--- src/rtl/sensor_frame_receiver.sv ---
// sensor_frame_receiver: receiver for the 12-bit parallel sensor port.
// Requests a frame with an active-low ARO pulse, waits for VACT to rise,
// then re-emits the frame as a pixel stream with sof/eol/eof markers,
// measured geometry and error pulses.
// Optional build macro: SENSOR_RX_BPF_CAPTURE_EN (adds the bpfv output and
// forwards black-pixel-flag cycles instead of dropping them).
module sensor_frame_receiver #(
    parameter int NCOLS   = 66,
    parameter int NROWS   = 18,
    parameter int ARO_LEN = 4,
    parameter int TIMEOUT = 4096
) (
    input  logic        MCLK,
    input  logic        MRST,
    input  logic        trig,
    input  logic        cont,
    input  logic [11:0] sens_d,
    input  logic        sens_hact,
    input  logic        sens_vact,
    input  logic        sens_bpf,
    output logic        aro,
    output logic [11:0] pxd,
    output logic        pxv,
    output logic        sof,
    output logic        eol,
    output logic        eof,
    output logic [11:0] width,
    output logic [11:0] height,
    output logic        err_geom,
    output logic        err_timeout,
    output logic        busy
`ifdef SENSOR_RX_BPF_CAPTURE_EN
    ,
    output logic        bpfv
`endif
);

    typedef enum logic [2:0] {
        ST_IDLE  = 3'd0,
        ST_TRIG  = 3'd1,
        ST_WAIT  = 3'd2,
        ST_FRAME = 3'd3,
        ST_DONE  = 3'd4
    } state_t;

    // TRIG exits on its last ARO cycle; WAIT gives up one cycle early so the
    // error lands ARO_LEN + TIMEOUT cycles after the cycle trig was high.
    localparam logic [15:0] ARO_LAST = 16'(ARO_LEN - 1);
    localparam logic [15:0] TO_LAST  = 16'(TIMEOUT - 2);
    localparam logic [11:0] NCOLS_W  = 12'(NCOLS);
    localparam logic [11:0] NROWS_W  = 12'(NROWS);

    state_t      state_r, state_next_s;
    logic [15:0] cnt_r, cnt_next_s;
    logic        timeout_s;

    logic [11:0] s1_d_r, s2_d_r;
    logic        s1_hact_r, s2_hact_r, s1_vact_r, s2_vact_r, s1_bpf_r, s2_bpf_r;

    logic [11:0] col_r, rows_r;
    logic        sof_pend_r;

    logic        in_frame_s, act_pix_s, emit_s, vact_rise_s, vact_fall_s;
    logic        line_end_s, frame_start_s;
    logic [11:0] col_inc_s, width_new_s, rows_inc_s, rows_new_s;

    // Edge detection and per-pixel qualifiers derived from the two input stages.
    always_comb begin
        in_frame_s    = (state_r == ST_FRAME);
        vact_rise_s   = s1_vact_r & ~s2_vact_r;
        vact_fall_s   = s2_vact_r & ~s1_vact_r;
        frame_start_s = (state_r == ST_WAIT) & vact_rise_s;
        act_pix_s     = in_frame_s & s2_hact_r & ~s2_bpf_r;
`ifdef SENSOR_RX_BPF_CAPTURE_EN
        emit_s        = in_frame_s & s2_hact_r;
`else
        emit_s        = act_pix_s;
`endif
        // A line also closes when VACT drops under a still-high HACT.
        line_end_s    = in_frame_s & s2_hact_r & (~s1_hact_r | vact_fall_s);
        if (col_r == 12'hFFF) begin
            col_inc_s = col_r;
        end else begin
            col_inc_s = col_r + 12'd1;
        end
        if (act_pix_s) begin
            width_new_s = col_inc_s;
        end else begin
            width_new_s = col_r;
        end
        if (rows_r == 12'hFFF) begin
            rows_inc_s = rows_r;
        end else begin
            rows_inc_s = rows_r + 12'd1;
        end
        if (line_end_s) begin
            rows_new_s = rows_inc_s;
        end else begin
            rows_new_s = rows_r;
        end
    end

    // Next-state and cycle counter for the request / wait / capture sequence.
    always_comb begin
        state_next_s = state_r;
        cnt_next_s   = 16'd0;
        timeout_s    = 1'b0;
        case (state_r)
            ST_IDLE: begin
                if (trig || cont) begin
                    state_next_s = ST_TRIG;
                end else begin
                    state_next_s = ST_IDLE;
                end
            end
            ST_TRIG: begin
                if (cnt_r == ARO_LAST) begin
                    state_next_s = ST_WAIT;
                end else begin
                    cnt_next_s = cnt_r + 16'd1;
                end
            end
            ST_WAIT: begin
                if (vact_rise_s) begin
                    state_next_s = ST_FRAME;
                end else if (cnt_r == TO_LAST) begin
                    state_next_s = ST_IDLE;
                    timeout_s    = 1'b1;
                end else begin
                    cnt_next_s = cnt_r + 16'd1;
                end
            end
            ST_FRAME: begin
                if (vact_fall_s) begin
                    state_next_s = ST_DONE;
                end else begin
                    state_next_s = ST_FRAME;
                end
            end
            ST_DONE: begin
                if (cont) begin
                    state_next_s = ST_TRIG;
                end else begin
                    state_next_s = ST_IDLE;
                end
            end
            default: begin
                state_next_s = ST_IDLE;
            end
        endcase
    end

    // State register and shared TRIG/WAIT cycle counter.
    always_ff @(posedge MCLK) begin
        if (!MRST) begin
            state_r <= ST_IDLE;
            cnt_r   <= 16'd0;
        end else begin
            state_r <= state_next_s;
            cnt_r   <= cnt_next_s;
        end
    end

    // Two-stage capture of the sensor pins.
    always_ff @(posedge MCLK) begin
        if (!MRST) begin
            s1_d_r    <= 12'd0;
            s2_d_r    <= 12'd0;
            s1_hact_r <= 1'b0;
            s2_hact_r <= 1'b0;
            s1_vact_r <= 1'b0;
            s2_vact_r <= 1'b0;
            s1_bpf_r  <= 1'b0;
            s2_bpf_r  <= 1'b0;
        end else begin
            s1_d_r    <= sens_d;
            s2_d_r    <= s1_d_r;
            s1_hact_r <= sens_hact;
            s2_hact_r <= s1_hact_r;
            s1_vact_r <= sens_vact;
            s2_vact_r <= s1_vact_r;
            s1_bpf_r  <= sens_bpf;
            s2_bpf_r  <= s1_bpf_r;
        end
    end

    // Column/row counters and the pending-sof flag for the frame in progress.
    always_ff @(posedge MCLK) begin
        if (!MRST) begin
            col_r      <= 12'd0;
            rows_r     <= 12'd0;
            sof_pend_r <= 1'b0;
        end else begin
            if (s1_hact_r && !s2_hact_r) begin
                col_r <= 12'd0;
            end else if (act_pix_s) begin
                col_r <= col_inc_s;
            end else begin
                col_r <= col_r;
            end
            if (frame_start_s) begin
                rows_r     <= 12'd0;
                sof_pend_r <= 1'b1;
            end else begin
                rows_r     <= rows_new_s;
                sof_pend_r <= sof_pend_r & ~act_pix_s;
            end
        end
    end

    // Registered pixel stream, markers, geometry and status outputs.
    always_ff @(posedge MCLK) begin
        if (!MRST) begin
            aro         <= 1'b1;
            pxd         <= 12'd0;
            pxv         <= 1'b0;
            sof         <= 1'b0;
            eol         <= 1'b0;
            eof         <= 1'b0;
            width       <= 12'd0;
            height      <= 12'd0;
            err_geom    <= 1'b0;
            err_timeout <= 1'b0;
            busy        <= 1'b0;
        end else begin
            aro         <= (state_r != ST_TRIG);
            pxd         <= s2_d_r;
            pxv         <= emit_s;
            sof         <= act_pix_s & sof_pend_r;
            eol         <= act_pix_s & line_end_s;
            eof         <= (state_r == ST_DONE);
            if (line_end_s) begin
                width <= width_new_s;
            end else begin
                width <= width;
            end
            if (in_frame_s && vact_fall_s) begin
                height <= rows_new_s;
            end else begin
                height <= height;
            end
            err_geom    <= (line_end_s & (width_new_s != NCOLS_W)) |
                           ((state_r == ST_DONE) & (height != NROWS_W));
            err_timeout <= timeout_s;
            busy        <= (state_next_s != ST_IDLE);
        end
    end

`ifdef SENSOR_RX_BPF_CAPTURE_EN
    // Marks forwarded black-pixel-flag cycles.
    always_ff @(posedge MCLK) begin
        if (!MRST) begin
            bpfv <= 1'b0;
        end else begin
            bpfv <= in_frame_s & s2_hact_r & s2_bpf_r;
        end
    end
`endif

endmodule

--- config.mk ---
export PLATFORM = asap7
export DESIGN_NAME = sensor_frame_receiver
export DESIGN_NICKNAME = d
export VERILOG_FILES = /design/src/rtl/sensor_frame_receiver.sv
export SDC_FILE = /design/constraint.sdc
export NUM_CORES = 1
export LEC_CHECK = 0
export BUFFER_PORTS_ARGS = -buffer_cell BUFx4_ASAP7_75t_R
export CAP_MARGIN = 20
export CORE_MARGIN = 1
export CORE_UTILIZATION = 58
export CORNER = WC
export DETAILED_ROUTE_END_ITERATION = 6
export PLACE_DENSITY = 0.92
export SLEW_MARGIN = 20
export SYNTH_ARGS = -nofsm -noshare
export SYNTH_HDL_FRONTEND = slang
export SYNTH_SLANG_ARGS = --single-unit
--- constraint.sdc ---
# times in ps, capacitances in fF
create_clock -name MCLK -period 620 [get_ports MCLK]
set_input_delay 124 -clock MCLK [delete_from_list [all_inputs] [get_ports MCLK]]
set_output_delay 124 -clock MCLK [all_outputs]
set_load 1 [all_outputs]
==> results of run 1 <==
## cell families after synthesis
logic type                 synth area share [%]
and+or+nand+nor                            27.8
adders and majority gates                 0.185
DFF                                        48.5
xor gates and xnor gates                   3.39
AOI/OAI and AO/OA                          11.2
buffers and inverters                      8.95
## flip-flops by register name, indices dropped and copies added (netlist names), 3 cells and up
name and count:
s2_d_r 12, s1_d_r 12, height 12, rows_r 12
width 12, pxd 12, cnt_r 16, col_r 12
state_r 3
## cells in the mapped netlist (2+ instances only)
| cell | number |
|---|---|
| DFFHQNx1 | 118 |
| OR5x1 | 6 |
| AO21x1 | 18 |
| AND3x1 | 22 |
| OAI21x1 | 6 |
| OR3x1 | 23 |
| XOR2x2 | 6 |
| OA211x2 | 21 |
| AND3x2 | 5 |
| AND2x4 | 5 |
| AOI21x1 | 6 |
| BUFx2 | 35 |
| NAND2x1 | 17 |
| NOR2x1 | 47 |
| OR4x1 | 12 |
| AO31x2 | 2 |
| OA21x2 | 16 |
| XNOR2x2 | 9 |
| BUFx3 | 3 |
| AND2x2 | 40 |
| INVx1 | 76 |
| NAND3x1 | 3 |
| AND5x1 | 8 |
| OR2x2 | 9 |
| AND4x1 | 11 |
## per-layer routing
metal | vias to the layer above | global-route usage [%] | share of wire (%)
M4 | 64 | 3.29 | 9.0
M6 | 0 | 0 | 0
M3 | 256 | 18.4 | 51
M2 | 2372 | 18.2 | 36
M7 | - | 0 | 0
M1 | 1823 | - | -
M5 | 4 | 3.32 | 4.0
## final cells by class
cell class / instances / area (sq um)
well taps: 80 / 2.33
inverters: 77 / 3.40
clock buffers: 25 / 5.63
multi-input cells: 297 / 30.2
clock inverters: 6 / 0.525
flip-flops and latches: 118 / 34.4
repair buffers: 67 / 6.95
fillers: 518 / 35.6
## worst min path at each step
stage                 end  slack, ps       start
2_1_floorplan      pxd[0]         72   s2_d_r[0]
3_3_place_gp   s2_d_r[11]         72  s1_d_r[11]
3_5_place_dp     s2_bpf_r         72    s1_bpf_r
4_1_cts        s1_d_r[10]         42  sens_d[10]
5_1_grt        s1_d_r[10]         36  sens_d[10]
6_report        s1_d_r[8]         44   sens_d[8]
## through the flow
stage | utilization [%] | area, sq um | worst slack, ps
after detailed placement | 64.6 | 76.8 | 112
after floorplan | - | 70.9 | 143
final | 70.1 | 83.4 | 104
after global routing | 70.1 | 83.4 | 91.6
after CTS | 69.8 | 83.0 | 110
after global placement | 64.6 | 76.8 | 121
## worst register-to-register path, stage delays in order (launching register included)
cell and delay (ps):
DFFHQNx1 101, INVx1 48, AND3x1 105, AND5x1 93
XNOR2x2 62, OR3x1 44, OA211x2 53
## power by group through the flow
stage	combinational [mW]	sequential (mW)	clock [mW]
final	0.0145	0.183	0.228
after global routing	0.0152	0.183	0.236
after CTS	0.0140	0.183	0.229
after detailed placement	0.0139	0.188	0
after global placement	0.0137	0.188	0
after floorplan	0.0100	0.188	0
==> flow_summary.json, run 1 <==
{
  "worst_skew_pair.late_latency_ps": 122,
  "place.gp.congestion": 0.553,
  "layout_min_cycle_time_ps": 516,
  "stdcell_count": 670,
  "maximum_number_of_buffers_from_clock_root_to_sink": 2,
  "cts_hold_buf": 0,
  "min-delay-path-class": "input pin to register",
  "m2_length_um": 427,
  "cts_tree": "done",
  "drt_first_pass_iters": 4,
  "drt_first_iter_violations": 64,
  "kind_of_cell_with_the_highest_combined_delay_on_the_critical_path": "simple AND/OR/NAND/NOR gates",
  "relSlewSlack_pct": 44.1,
  "clock_tree.root_cell": "BUFx4",
  "cap_violations": 0,
  "hold_viol": 0,
  "placement_row_count": 40,
  "die_height_um": 13.1,
  "cellInternalPower_mw": 0.342,
  "switchingPower_mw": 0.0825,
  "antenna-diode-count": 0,
  "synth_seq_cells": 118,
  "grt_util_all_layers_pct": 8.85,
  "totalPowerFinal_mw": 0.426,
  "worstReg2RegEnd": "height[9]",
  "critPathMaxStageDelay_ps": 104,
  "buffer_ports.inserted": 62,
  "cts_resized": 0,
  "detailed_route_wire_length_per_cell_um": 1.77,
  "worst_hold_stages": 2,
  "m3WireLength_um": 602,
  "final_nets": 597,
  "drive_above_1_share_pct": 36.4,
  "seq_area_frac_synth_pct": 48.5,
  "end_kind": "register",
  "postCtsSetupBuffers": 0,
  "design.die.area_sq_um": 170,
  "syn-num-nets": 550,
  "yosys_warnings": 1,
  "regToRegSetupSlack_ps": 104,
  "vias_after_detailed_routing": 4519,
  "primary_flip_flop_cell_chosen_by_synthesis_mapping": "DFFHQNx1",
  "drt-vias-per-instance": 6.74,
  "cpMaxStageDelayCell": "AND3x1",
  "status": "finished, final reports clean",
  "rr_startpoint": "state_r[0]",
  "detail_route.drc_violations": 0,
  "grt_pass1_vias": 4285,
  "number_of_logic_stages_on_the_critical_path_including_buffering": 6,
  "powerDensity_nw_per_um2": 5110,
  "area_growth_synth_to_finish_pct": 17.6,
  "synthesis.area_per_instance_sq_um": 0.134,
  "rsz0062_at_grt": "no",
  "vdd.ir_drop.worst_mv": 3.74,
  "cp_max_fo": 14,
  "crit_path_cell_trace": "INVx1, AND3x1, AND5x1, XNOR2x2, OR3x1, OA211x2",
  "setup_total_negative_slack_ps": 0,
  "post_synth_inst_count": 531,
  "async_flop_share_pct": 0,
  "cts_inserted_buffers": 17,
  "sequential_power_share_pct": 42.9,
  "critPathBufInv": 1,
  "crit_required_ps": 731,
  "most-common-layout-cells": "DFFHQNx1 (118), INVx1 (75), BUFx4 (63)",
  "comb_power_share_pct": 3.4,
  "worstSetupStartpoint": "state_r[0]",
  "pin_count": 63,
  "setup_violations": 0,
  "finalCritPeriodShare_pct": 83.2,
  "layout_commonest_cell": "DFFHQNx1",
  "largest_net_degree_at_the_start_of_global_routing": 30,
  "holdWs_ps": 43.7,
  "arrival_ps": 627,
  "synth_area_sq_um": 70.9,
  "floorplan.initialDensity_pct": 59.6,
  "worstMarginPinSlew_ps": 179,
  "maxClockFrequency_mhz": 1940,
  "drt_wl_total_mm": 1.19,
  "grt_first_pass_wirelength_mm": 1.92,
  "critical_path.startpoint_type": "register",
  "wl_m4_um": 107,
  "yosys.cell_types.count": 32,
  "share_clk_of_total_power_pct": 53.6,
  "yosys.area.top_type": "DFFHQNx1",
  "p_leak_nw": 1230,
  "critPathKind": "register to register",
  "clock_sink_count": 118,
  "antenna_violating_nets_post_route": 0,
  "hpwlAfterDp_um": 855,
  "final-max-slew-violation-count": 0,
  "synthDominantCellAreaShare_pct": 48.5,
  "cts.clk_slew.worst_paths_ps": 22,
  "grt_overflow": 0,
  "floorplan.core_area_sq_um": 119,
  "die_w_um": 13.1,
  "reg2reg_depth": 6,
  "ys_top_cells_by_area": "DFFHQNx1 (49%), NOR2x1 (5.8%), AND2x2 (4.9%)",
  "worstSetupEndpoint": "height[9]",
  "cts-htree-levels": 4,
  "place.detailed.instances": 637,
  "finalClockSkew_ps": 7.66,
  "switching_share_pct": 19.4
}
No activity file was read; power rests on OpenSTA's default activity.
==> inputs of run 2 (changes only) <==
clock period = 530 ps   (was 620 ps; I/O delays follow)
==> flow_summary.json, run 2 (synthesis results as in run 1) <==
{
  "status": "finished, final reports clean",
  "final_nets": 601,
  "clock_tree.root_cell": "BUFx4",
  "antenna-diode-count": 0,
  "area_growth_synth_to_finish_pct": 18.0,
  "sequential_power_share_pct": 42.3,
  "cts_inserted_buffers": 17,
  "finalCritPeriodShare_pct": 93.3,
  "drt_first_pass_iters": 4,
  "design.die.area_sq_um": 170,
  "final_util_pct": 70.3,
  "end_kind": "register",
  "postCtsSetupBuffers": 0,
  "setup_total_negative_slack_ps": 0,
  "cts_tree": "done",
  "die_height_um": 13.1,
  "most-common-layout-cells": "DFFHQNx1 (118), INVx1 (75), BUFx4 (63)",
  "cts.clk_slew.worst_paths_ps": 22,
  "place.detailed.instances": 643,
  "stdcell_count": 675,
  "critical_path.startpoint_type": "register",
  "drive_above_1_share_pct": 37.0,
  "setup_violations": 0,
  "crit_path_cell_trace": "INVx2, OR5x1, OR4x1, AO21x1, OR5x1, OA21x2",
  "critPathKind": "register to register",
  "relSlewSlack_pct": 45.1,
  "cts_resized": 0,
  "reg2reg_depth": 6,
  "cts_hold_buf": 0,
  "hpwlAfterDp_um": 860,
  "switching_share_pct": 19.2,
  "cap_violations": 0,
  "comb_power_share_pct": 3.3,
  "largest_reg_flops": 16,
  "arrival_ps": 607,
  "largest_net_degree_at_the_start_of_global_routing": 30,
  "critical_path.most_common_cell": "OR5x1",
  "p_leak_nw": 1240,
  "regMostFlops": "cnt_r",
  "die_w_um": 13.1,
  "worstMarginPinSlew_ps": 176,
  "totalPowerFinal_mw": 0.505,
  "grt_first_pass_wirelength_mm": 2.01,
  "worst_hold_stages": 2,
  "cp_max_fo": 8,
  "pin_count": 63,
  "hold_viol": 0,
  "final-max-slew-violation-count": 0,
  "critPathMaxStageDelay_ps": 115,
  "vdd.ir_drop.worst_mv": 4.53,
  "share_clk_of_total_power_pct": 54.4,
  "layout.cell_area.non_filler_sq_um": 83.6,
  "detail_route.drc_violations": 0,
  "layout_commonest_cell": "DFFHQNx1",
  "rsz0062_at_grt": "no",
  "buffer_ports.inserted": 62,
  "cpMaxStageDelayCell": "DFFHQNx1",
  "finalClockSkew_ps": 8.67,
  "antenna_violating_nets_post_route": 0,
  "place.gp.congestion": 0.552,
  "vias_after_detailed_routing": 4518,
  "grt_overflow": 0,
  "cts-htree-levels": 4,
  "drt_wl_total_mm": 1.23,
  "maxClockFrequency_mhz": 2020,
  "grt_util_all_layers_pct": 9.24,
  "switchingPower_mw": 0.0969,
  "grt_pass1_vias": 4426,
  "drt-vias-per-instance": 6.69,
  "maximum_number_of_buffers_from_clock_root_to_sink": 2,
  "crit_required_ps": 643,
  "floorplan.core_area_sq_um": 119,
  "min-delay-path-class": "input pin to register",
  "standard_cell_area_after_detailed_placement_sq_um": 77.3,
  "detailed_route_wire_length_per_cell_um": 1.82,
  "worst_skew_pair.late_latency_ps": 122,
  "placement_row_count": 40,
  "drt_first_iter_violations": 92,
  "powerDensity_nw_per_um2": 6030,
  "floorplan.initialDensity_pct": 59.6,
  "layout_min_cycle_time_ps": 495,
  "cellInternalPower_mw": 0.407,
  "clock_sink_count": 118
}
-- run 2: final cells by class --
type                    count  area (sq um)
well taps                  80          2.33
repair buffers             71          7.00
flip-flops and latches    118          34.4
inverters                  77          3.40
fillers                   491          35.3
multi-input cells         297          30.2
clock buffers              26          5.88
clock inverters             6         0.467
-- run 2: power by group through the flow --
stage	logic, mW	registers (mW)	clock network, mW
global placement	0.0165	0.220	0
global route	0.0176	0.214	0.283
CTS	0.0169	0.214	0.275
detailed placement	0.0167	0.220	0
floorplan	0.0116	0.220	0
finish	0.0168	0.214	0.274
-- run 2: per-layer routing --
| layer | share of wire (%) | up-vias | wire (um) | GRT usage, % |
|---|---|---|---|---|
| M1 | - | 1832 | - | - |
| M2 | 34 | 2386 | 422 | 18.9 |
| M3 | 52 | 225 | 639 | 19.5 |
| M4 | 8.4 | 75 | 103 | 3.14 |
| M5 | 5.2 | 0 | 64 | 3.47 |
| M6 | 0 | 0 | 0 | 0 |
| M7 | 0 | - | 0 | 0 |
-- run 2: path summary, 6_finish.rpt --
| path | from | slack, ps | to |
|---|---|---|---|
| setup / recovery | state_r[2] | 35 | err_geom |
| hold / removal | sens_d[8] | 26 | s1_d_r[8] |
| setup reg to reg | state_r[2] | 35 | err_geom |
| hold reg to reg | s1_d_r[3] | 65 | s2_d_r[3] |
-- run 2: critical path, delay by kind of cell, from the launching register on --
kind,cells,cell delay [ps]
buffers and inverters,1,27
AND/OR/NAND/NOR,3,259
AO/OA/AOI/OAI,2,84
flip-flops,1,115
-- run 2: per-stage QoR --
step / hold slack (ps) / setup WS, ps
after floorplan: 71.7 / 53.1
after global placement: 71.7 / 56.8
after detailed placement: 72.1 / 47.7
after CTS: 24.6 / 39.9
after global routing: 20.8 / 27.5
final: 26.0 / 35.4
==> inputs of run 3 (changes only) <==
CORE_ASPECT_RATIO = 1.4   (was default)
==> flow_summary.json, run 3 (synthesis results as in run 1) <==
{
  "status": "finished, final reports clean",
  "finalCritPeriodShare_pct": 93.7,
  "drt_first_iter_violations": 112,
  "grt_first_pass_wirelength_mm": 2.01,
  "final_util_pct": 70.7,
  "regMostFlops": "cnt_r",
  "buffer_ports.inserted": 62,
  "critPathMaxStageDelay_ps": 98,
  "finalClockSkew_ps": 8.84,
  "design.die.area_sq_um": 171,
  "worstMarginPinSlew_ps": 218,
  "area_growth_synth_to_finish_pct": 20.0,
  "hpwlAfterDp_um": 890,
  "pin_count": 63,
  "cts_tree": "done",
  "cts.clk_slew.worst_paths_ps": 24,
  "cts_resized": 0,
  "cp_max_fo": 16,
  "largest_net_degree_at_the_start_of_global_routing": 45,
  "clock_tree.root_cell": "BUFx4",
  "drive_above_1_share_pct": 37.2,
  "min-delay-path-class": "input pin to register",
  "vdd.ir_drop.worst_mv": 2.73,
  "setup_violations": 0,
  "drt_wl_total_mm": 1.25,
  "largest_reg_flops": 16,
  "cts_inserted_buffers": 17,
  "floorplan.core_area_sq_um": 120,
  "final-max-slew-violation-count": 0,
  "detail_route.drc_violations": 0,
  "holdWs_ps": 24.3,
  "crit_required_ps": 644,
  "antenna_violating_nets_post_route": 0,
  "die_w_um": 11.3,
  "detailed_route_wire_length_per_cell_um": 1.80,
  "critPathKind": "register to register",
  "vias_after_detailed_routing": 4595,
  "maximum_number_of_buffers_from_clock_root_to_sink": 2,
  "grt_pass1_vias": 4518,
  "drt-vias-per-instance": 6.63,
  "cpMaxStageDelayCell": "DFFHQNx1",
  "cts_hold_buf": 0,
  "crit_path_cell_trace": "OR3x1, OR4x1, OR5x1, AND3x1, OA21x2, AND2x4",
  "critical_path.startpoint_type": "register",
  "powerDensity_nw_per_um2": 5570,
  "maxClockFrequency_mhz": 2010,
  "floorplan.initialDensity_pct": 58.9,
  "layout_commonest_cell": "DFFHQNx1",
  "critPathBufInv": 0,
  "final_nets": 603,
  "cap_violations": 0,
  "setup_total_negative_slack_ps": 0,
  "p_leak_nw": 1220,
  "drt_first_pass_iters": 3,
  "placement_row_count": 48,
  "postCtsSetupBuffers": 0,
  "place.gp.congestion": 0.601,
  "grt_util_all_layers_pct": 9.27,
  "cts-htree-levels": 4,
  "most-common-layout-cells": "DFFHQNx1 (118), INVx1 (75), BUFx4 (63)",
  "arrival_ps": 610,
  "kind_of_cell_with_the_highest_combined_delay_on_the_critical_path": "simple AND/OR/NAND/NOR gates",
  "worst_skew_pair.late_latency_ps": 123,
  "relSlewSlack_pct": 31.8,
  "layout_min_cycle_time_ps": 497,
  "clock_sink_count": 118,
  "antenna-diode-count": 0,
  "hold_viol": 0,
  "end_kind": "register",
  "grt_overflow": 0,
  "rsz0062_at_grt": "no",
  "die_height_um": 15.1
}
## run 3: cell count changes in the layout (fill, tap and decap cells not counted), sizes merged
cell | previous run | this run
CKINVDC | 0 | 8
BUF | 97 | 92
INV | 83 | 82
## run 3: path summary, 6_finish.rpt
path,startpoint,endpoint,slack (ps),depth (start not counted)
min reg2reg,s2_d_r[1],pxd[1],64,1
max reg2reg,cnt_r[8],cnt_r[1],33,6
max,cnt_r[8],cnt_r[1],33,6
min,sens_d[6],s1_d_r[6],24,2
## run 3: power breakdown
part | internal [mW] | switching, mW
logic | 0.00802 | 0.00790
registers | 0.211 | 0.00185
clock network | 0.140 | 0.105
total | 0.359 | 0.114
## run 3: through the flow
stage	power [mW]	std cells	instance area (sq um)	setup WS (ps)
5_1_grt	0.483	693	85.1	22.1
6_report	0.474	693	85.1	33.2
3_5_place_dp	0.237	661	77.9	43.6
3_3_place_gp	0.236	661	77.9	55.3
2_1_floorplan	0.231	531	70.9	53.1
4_1_cts	0.475	693	85.1	34.4
## run 3: area by class of cell
class | count | area, sq um
tap | 96 | 2.80
timing repair buffer | 73 | 7.14
inverter | 77 | 3.40
clock inverter | 13 | 3.18
multi-input combinational | 297 | 30.2
sequential | 118 | 34.4
fill | 498 | 35.3
clock buffer | 19 | 4.01
## run 3: metal layers
layer | wire [um] | GRT usage [%] | part of all wire [%] | vias to the layer above
M5 | 74 | 4.44 | 5.9 | 0
M2 | 383 | 16.8 | 31 | 2433
M3 | 696 | 20.5 | 56 | 253
M6 | 0 | 0 | 0 | 0
M4 | 93 | 3.09 | 7.5 | 73
M1 | - | - | - | 1836
M7 | 0 | 0 | 0 | -
## run 3: worst register-to-register path: cells and delay by family, from the launching register on
| kind | cells | stage delay (ps) |
|---|---|---|
| AND/OR/NAND/NOR | 5 | 320 |
| AO/OA/AOI/OAI | 1 | 71 |
| flip-flops | 1 | 98 |
